`src/rtl/tlc_phase_arbiter.sv`:
```
// Purpose: round-robin right-of-way arbiter for N mutually exclusive traffic phases with green/yellow/all-red timing.
// Latency: a request latched at edge t is visible in pending at t+1; green starts at t+2 from IDLE.
// Backpressure: none; sensor requests are sticky in pending until their phase is granted.
//
// Ports:
//   clk, reset      clock; synchronous active-high reset
//   req             raw per-phase sensor inputs (sampled every edge)
//   grant/yellow    one-hot lamp drives, all zero when not in that class
//   all_red         high in IDLE and CLEAR
//   active_phase    index of the phase that currently owns (or last owned) the lamps
//   pending         latched, not yet served requests
//
// Build option: define TLC_PREEMPT_EN to add preempt_req/preempt_phase inputs and the
// preempt_active output. A preempting phase is served without moving the round-robin pointer.
module tlc_phase_arbiter #(
    parameter int N_PHASES  = 5,
    parameter int MIN_GREEN = 3,
    parameter int MAX_GREEN = 10,
    parameter int GAP       = 5,
    parameter int YELLOW    = 2,
    parameter int ALL_RED   = 1,
    parameter int CW        = 8
) (
    input  logic                        clk,
    input  logic                        reset,
    input  logic [N_PHASES-1:0]         req,
`ifdef TLC_PREEMPT_EN
    input  logic                        preempt_req,
    input  logic [$clog2(N_PHASES)-1:0] preempt_phase,
    output logic                        preempt_active,
`endif
    output logic [N_PHASES-1:0]         grant,
    output logic [N_PHASES-1:0]         yellow,
    output logic                        all_red,
    output logic [$clog2(N_PHASES)-1:0] active_phase,
    output logic [N_PHASES-1:0]         pending
);

    localparam int PW = $clog2(N_PHASES);

    // Elaboration-time parameter sanity checks.
    if (N_PHASES < 2) begin : g_chk_n
        $error("tlc_phase_arbiter: N_PHASES must be >= 2");
    end
    if (MIN_GREEN < 1) begin : g_chk_min
        $error("tlc_phase_arbiter: MIN_GREEN must be >= 1");
    end
    if (YELLOW < 1) begin : g_chk_yel
        $error("tlc_phase_arbiter: YELLOW must be >= 1");
    end
    if (ALL_RED < 1) begin : g_chk_ar
        $error("tlc_phase_arbiter: ALL_RED must be >= 1");
    end
    if (MAX_GREEN < MIN_GREEN) begin : g_chk_max
        $error("tlc_phase_arbiter: MAX_GREEN must be >= MIN_GREEN");
    end
    if (CW < 2 || CW > 30) begin : g_chk_cw
        $error("tlc_phase_arbiter: CW must be in 2..30");
    end

    // Thresholds are clamped to the saturating timer range so a large parameter
    // behaves as "never reached before saturation" rather than wrapping.
    function automatic logic [CW-1:0] tclamp(input int v);
        if (longint'(v) >= (longint'(1) << CW) - 1) begin
            return {CW{1'b1}};
        end
        return CW'(v);
    endfunction

    function automatic logic [CW-1:0] sat_inc(input logic [CW-1:0] v);
        return (v == {CW{1'b1}}) ? v : v + CW'(1);
    endfunction

    localparam logic [CW-1:0]       MIN_G    = tclamp(MIN_GREEN);
    localparam logic [CW-1:0]       MAX_G    = tclamp(MAX_GREEN);
    localparam logic [CW-1:0]       GAP_T    = tclamp(GAP);
    localparam logic [CW-1:0]       YEL_T    = tclamp(YELLOW);
    localparam logic [CW-1:0]       AR_T     = tclamp(ALL_RED);
    localparam logic [PW-1:0]       LAST_RST = PW'(N_PHASES - 1);
    localparam logic [N_PHASES-1:0] ONE      = N_PHASES'(1);

    typedef enum logic [1:0] {
        S_IDLE,
        S_GREEN,
        S_YELLOW,
        S_CLEAR
    } state_t;

    state_t              state, state_nxt;
    logic [PW-1:0]       cur_phase, cur_nxt;   // phase owning the lamps
    logic [PW-1:0]       last, last_nxt;       // round-robin pointer
    logic [CW-1:0]       g_cnt, g_nxt;         // green cycles, 1 on first green cycle
    logic [CW-1:0]       gap_cnt, gap_nxt;     // trailing no-request green cycles, previous cycles
    logic [CW-1:0]       tmr, tmr_nxt;         // yellow / clear cycle counter
    logic [N_PHASES-1:0] pend_nxt;

    logic [N_PHASES-1:0] cur_oh;
    logic [CW-1:0]       gap_cur;
    logic                win_vld;
    logic [PW-1:0]       win_idx;
    int                  scan_idx;
    logic                sel_vld;
    logic [PW-1:0]       sel_idx;
    logic                sel_rr;
    logic                green_exit;
    logic                take;

    assign cur_oh = ONE << cur_phase;

    assign grant        = (state == S_GREEN)  ? cur_oh : '0;
    assign yellow       = (state == S_YELLOW) ? cur_oh : '0;
    assign all_red      = (state == S_IDLE) || (state == S_CLEAR);
    assign active_phase = cur_phase;

`ifdef TLC_PREEMPT_EN
    assign preempt_active = preempt_req;
`endif

    // Gap including the current cycle: any request from the green phase restarts it.
    assign gap_cur = req[cur_phase] ? '0 : sat_inc(gap_cnt);

    // Round-robin scan starting at last+1. Iterating from the farthest offset down
    // lets the nearest pending phase overwrite, and offset N (last itself) ranks lowest.
    always_comb begin
        win_vld  = 1'b0;
        win_idx  = '0;
        scan_idx = 0;
        for (int k = N_PHASES; k >= 1; k--) begin
            scan_idx = (int'(last) + k) % N_PHASES;
            if (pending[PW'(scan_idx)]) begin
                win_vld = 1'b1;
                win_idx = PW'(scan_idx);
            end
        end
    end

    // Selection used by IDLE and the last CLEAR cycle; a preemption overrides
    // round-robin and does not advance the pointer.
    always_comb begin
        sel_vld = win_vld;
        sel_idx = win_idx;
        sel_rr  = 1'b1;
`ifdef TLC_PREEMPT_EN
        if (preempt_req) begin
            sel_vld = 1'b1;
            sel_idx = preempt_phase;
            sel_rr  = 1'b0;
        end
`endif
    end

    // Green termination. MAX_GREEN only bites when someone else is waiting.
    always_comb begin
        green_exit = (g_cnt >= MIN_G) &&
                     ((gap_cur >= GAP_T) || ((g_cnt >= MAX_G) && (|pending)));
`ifdef TLC_PREEMPT_EN
        if (preempt_req) begin
            green_exit = (cur_phase != preempt_phase);
        end
`endif
    end

    always_comb begin
        state_nxt = state;
        cur_nxt   = cur_phase;
        last_nxt  = last;
        g_nxt     = g_cnt;
        gap_nxt   = gap_cnt;
        tmr_nxt   = tmr;
        take      = 1'b0;
        // The green phase cannot re-latch its own request while it is being served.
        pend_nxt  = pending | (req & ~grant);

        unique case (state)
            S_IDLE: begin
                if (sel_vld) begin
                    take = 1'b1;
                end
            end
            S_GREEN: begin
                if (green_exit) begin
                    state_nxt = S_YELLOW;
                    tmr_nxt   = CW'(1);
                    g_nxt     = '0;
                    gap_nxt   = '0;
                end else begin
                    g_nxt   = sat_inc(g_cnt);
                    gap_nxt = gap_cur;
                end
            end
            S_YELLOW: begin
                if (tmr >= YEL_T) begin
                    state_nxt = S_CLEAR;
                    tmr_nxt   = CW'(1);
                end else begin
                    tmr_nxt = sat_inc(tmr);
                end
            end
            S_CLEAR: begin
                if (tmr >= AR_T) begin
                    if (sel_vld) begin
                        take = 1'b1;
                    end else begin
                        state_nxt = S_IDLE;
                        tmr_nxt   = '0;
                    end
                end else begin
                    tmr_nxt = sat_inc(tmr);
                end
            end
            default: begin
                state_nxt = S_IDLE;
            end
        endcase

        // Entering green: clearing pending here takes precedence over a same-edge set.
        if (take) begin
            state_nxt         = S_GREEN;
            cur_nxt           = sel_idx;
            g_nxt             = CW'(1);
            gap_nxt           = '0;
            tmr_nxt           = '0;
            pend_nxt[sel_idx] = 1'b0;
            if (sel_rr) begin
                last_nxt = sel_idx;
            end
        end
    end

    always_ff @(posedge clk) begin
        if (reset) begin
            state     <= S_IDLE;
            cur_phase <= LAST_RST;
            last      <= LAST_RST;
            g_cnt     <= '0;
            gap_cnt   <= '0;
            tmr       <= '0;
            pending   <= '0;
        end else begin
            state     <= state_nxt;
            cur_phase <= cur_nxt;
            last      <= last_nxt;
            g_cnt     <= g_nxt;
            gap_cnt   <= gap_nxt;
            tmr       <= tmr_nxt;
            pending   <= pend_nxt;
        end
    end

endmodule

```
`config.mk`:
```
export PLATFORM = ihp-sg13g2
export DESIGN_NAME = tlc_phase_arbiter
export DESIGN_NICKNAME = d
export VERILOG_FILES = /design/src/rtl/tlc_phase_arbiter.sv
export SDC_FILE = /design/constraint.sdc
export NUM_CORES = 1
export LEC_CHECK = 0
export BUFFER_PORTS_ARGS = -buffer_cell sg13g2_buf_1
export CORE_ASPECT_RATIO = 0.9
export CORE_MARGIN = 20
export CORE_UTILIZATION = 35
export CTS_CLUSTER_DIAMETER = 120
export DETAILED_ROUTE_END_ITERATION = 16
export MAX_ROUTING_LAYER = Metal4
export SETUP_SLACK_MARGIN = 0.05
export SLEW_MARGIN = 20
export SYNTH_ARGS = -nofsm -noshare
export SYNTH_HDL_FRONTEND = slang
export SYNTH_SLANG_ARGS = --single-unit
```
`constraint.sdc`:
```
create_clock -name clk -period 2.6 [get_ports clk]
set_input_delay 0.13 -clock clk [delete_from_list [all_inputs] [get_ports clk]]
set_output_delay 0.13 -clock clk [all_outputs]
set_load 0.01 [all_outputs]
```
==> results.py <==
metrics = {
    "run_status": {
        "status": "finished clean",
    },
    "placed_design": {
        "dpl.hpwl_um": 7190,
        "gp_congestion": 0.613,
        "place_ws_ns": 0.751,
        "placed_area_um2": 4520,
        "dp_cells": 374,
        "io_buffer_count": 25,
    },
    "grt": {
        "grt_overflow": 0,
        "grt_pass1_wl_um": 14500,
        "grt_max_degree": 9,
        "grt_usage_pct": 7.79,
        "antenna_found_initial": 0,
        "grt_pass1_vias": 2405,
    },
    "critical_path": {
        "crit_path_max_incr_delay_ns": 0.27,
        "cp.arrival_ns": 1.95,
        "startpoint_type": "flop",
        "crit_path_max_fanout": 8,
        "crit_buf_inv": 2,
        "critPathRequiredTime_ns": 2.65,
        "rrSetupSlack_ns": 0.70,
        "worst-path-stages": 9,
        "reg2reg_to": "pending[1]$_SDFF_PP0_",
        "crit_start": "last[1]$_SDFFE_PP0P_",
        "crit_family": "multiplexers",
        "slowest_stage": "dfrbpq_1",
        "end_kind": "flop",
        "worstRegToRegCells": 9,
        "critical_path.endpoint": "pending[1]$_SDFF_PP0_",
        "critPathKind": "flop to flop",
        "crit_chain": "buf_1 -> buf_1 -> mux2_1 -> nor2b_1 -> a221oi_1 -> mux2_1 -> nor2b_1 -> or3_1 -> a221oi_1",
        "reg2reg_from": "last[1]$_SDFFE_PP0P_",
    },
    "floorplanning": {
        "die_height_um": 144,
        "coreArea_um2": 11300,
        "tap-cell-count": 0,
        "rows": 26,
        "initial_core_util_pct": 37.0,
        "die_w_um": 155,
        "dieArea_um2": 22300,
        "pin_count": 26,
    },
    "cts": {
        "cts-root-buf": "buf_4",
        "cts_setup_buffers": 0,
        "cts_buffers": 5,
        "holdBufCountCts": 0,
        "cts_tree": "done",
        "clk_pin_slew_ns": 0.05,
        "clockBufferDepth": 2,
        "cts_resized": 0,
        "clk_latency_ns": 0.19,
        "h-tree-depth": 2,
        "clkSinkCount": 28,
    },
    "sta": {
        "max-slew-margin-rel_pct": 86.2,
        "fin_crit_sh_pct": 73.0,
        "tightest_slew_ns": 0.345,
        "whs_ns": 0.153,
        "max_freq_mhz": 527,
        "setup_tns_ns": 0,
        "worst_slack_ns": 0.702,
        "setup_violations": 0,
        "maxSlewViolCount": 0,
        "period_needed_ns": 1.90,
        "hold_viol_final": 0,
        "finalClockSkew_ns": 0.00218,
        "drv_fanout": 0,
        "rsz0062_at_grt": "no",
    },
    "power_and_ir_drop": {
        "sw_frac_of_total_pct": 39.5,
        "power.density_nw_per_um2": 389,
        "power_frac_clock_pct": 8.9,
        "power_frac_comb_pct": 50.4,
        "ir_drop_v": 0.00232,
        "finalPower_mw": 1.78,
        "p_switching_uw": 705,
        "leakage_nw": 427,
        "pwr-share-seq_pct": 40.6,
        "intPower_mw": 1.08,
    },
    "synthesis": {
        "synth_area_um2": 4180,
        "synth_cell_types": 32,
        "synth_top_area_cell": "dfrbpq_1",
        "ys_warn_count": 1,
        "synth_top_area_share_pct": 32.8,
        "ys_seq_elements": 28,
        "yosysMostFrequentCell": "a21oi_1",
        "yosys-top-cells-area": "dfrbpq_1 (33%), a21oi_1 (8.7%), nor2_1 (5.0%)",
        "syn_avg_cell_area_um2": 13.1,
        "synth_common_cells": "a21oi_1 (40), nor2_1 (29), dfrbpq_1 (28)",
        "ys.flop_type": "dfrbpq_1",
        "netlist_instances": 320,
        "ys_seq_area_share_pct": 32.8,
    },
    "cells_and_area": {
        "fin_area_um2": 4590,
        "utilization_pct": 40.7,
        "diodes": 0,
        "area_growth_pct": 9.86,
        "finalNonFillerCells": 379,
        "drive_gt1_share_pct": 2.64,
        "nets": 388,
    },
    "flow_run": {
        "cap_violations": 0,
    },
    "hold_path": {
        "hold_class": "input port to flop",
    },
    "detailed_routing": {
        "wl_um": 9020,
        "drt.antenna.violating_nets": 0,
        "drc": 0,
        "dr.pass1.iters": 4,
        "drt_iter0_markers": 214,
        "vias_per_cell": 6.32,
        "routedWlPerCell_um": 23.8,
        "num_vias": 2396,
    },
}
## power by group through the flow
stage / sequential, mW / clock (mW) / combinational (mW)
finish: 0.724 / 0.160 / 0.900
global route: 0.732 / 0.181 / 0.974
CTS: 0.724 / 0.166 / 0.884
detailed placement: 0.733 / 0 / 0.879
global placement: 0.730 / 0 / 0.883
floorplan: 0.709 / 0 / 0.699
## state kept, by name (all words and copies together), names as in the netlist
register,flops
pending,5
gap_cnt,8
state,2
last,3
g_cnt,8
tmr,2
## layout by cell type, fill, tap and decap left out, types with 2 or more instances in the layout
cell type / n
nor4_1: 5
nor3_1: 15
nand2_1: 27
mux2_1: 11
or2_1: 7
buf_4: 5
nand2b_1: 11
or3_1: 2
dfrbpq_1: 28
o21ai_1: 23
nand3_1: 15
tiehi: 28
nor2b_1: 15
a21oi_1: 40
a221oi_1: 14
buf_1: 48
and2_1: 17
nand4_1: 2
nor2_1: 29
a21o_1: 4
inv_1: 16
a22oi_1: 8
## how the worst min path moves through the flow
stage                                  from                      end  slack (ns)  cells past startpoint
finish                               req[4]    pending[4]$_SDFF_PP0_        0.15                      3
global route                         req[4]    pending[4]$_SDFF_PP0_        0.15                      3
CTS                                  req[4]    pending[4]$_SDFF_PP0_        0.15                      3
detailed placement  gap_cnt[1]$_SDFFE_PP0P_  gap_cnt[1]$_SDFFE_PP0P_        0.30                      2
global placement    gap_cnt[1]$_SDFFE_PP0P_  gap_cnt[1]$_SDFFE_PP0P_        0.30                      2
floorplan                             reset      tmr[0]$_SDFFE_PP0P_        0.24                      3
## routing by layer
layer,track usage [%],up-vias,wire length [um]
Metal1,-,1241,-
Metal2,14.0,1080,4520
Metal3,8.96,75,4070
Metal4,0,0,430
Metal5,-,-,0
## cell type report
cell class                      instances  area (um2)
Multi-Input combinational cell        253        2500
Fill cell                             735        6690
Inverter                               17        94.3
Timing Repair Buffer                   48         348
Tie cell                               28         203
Sequential cell                        28        1370
Clock buffer                            5        72.6
## kinds of logic after synthesis
| logic type | count (synthesis) | synth area share, % |
|---|---|---|
| buf+inv | 38 | 7.17 |
| other cells | 1 | 0.174 |
| compound gates | 89 | 21.8 |
| mux | 13 | 6.17 |
| xor+xnor | 1 | 0.348 |
| simple gates | 150 | 31.5 |
| flops | 28 | 32.8 |
## tightest hold or removal path, delay by kind of cell
kind | cells | cell delay (ns)
compound gates | 1 | 0.07
simple gates | 1 | 0.04
buf+inv | 1 | 0.07
No activity file was read; power rests on OpenSTA's default activity.
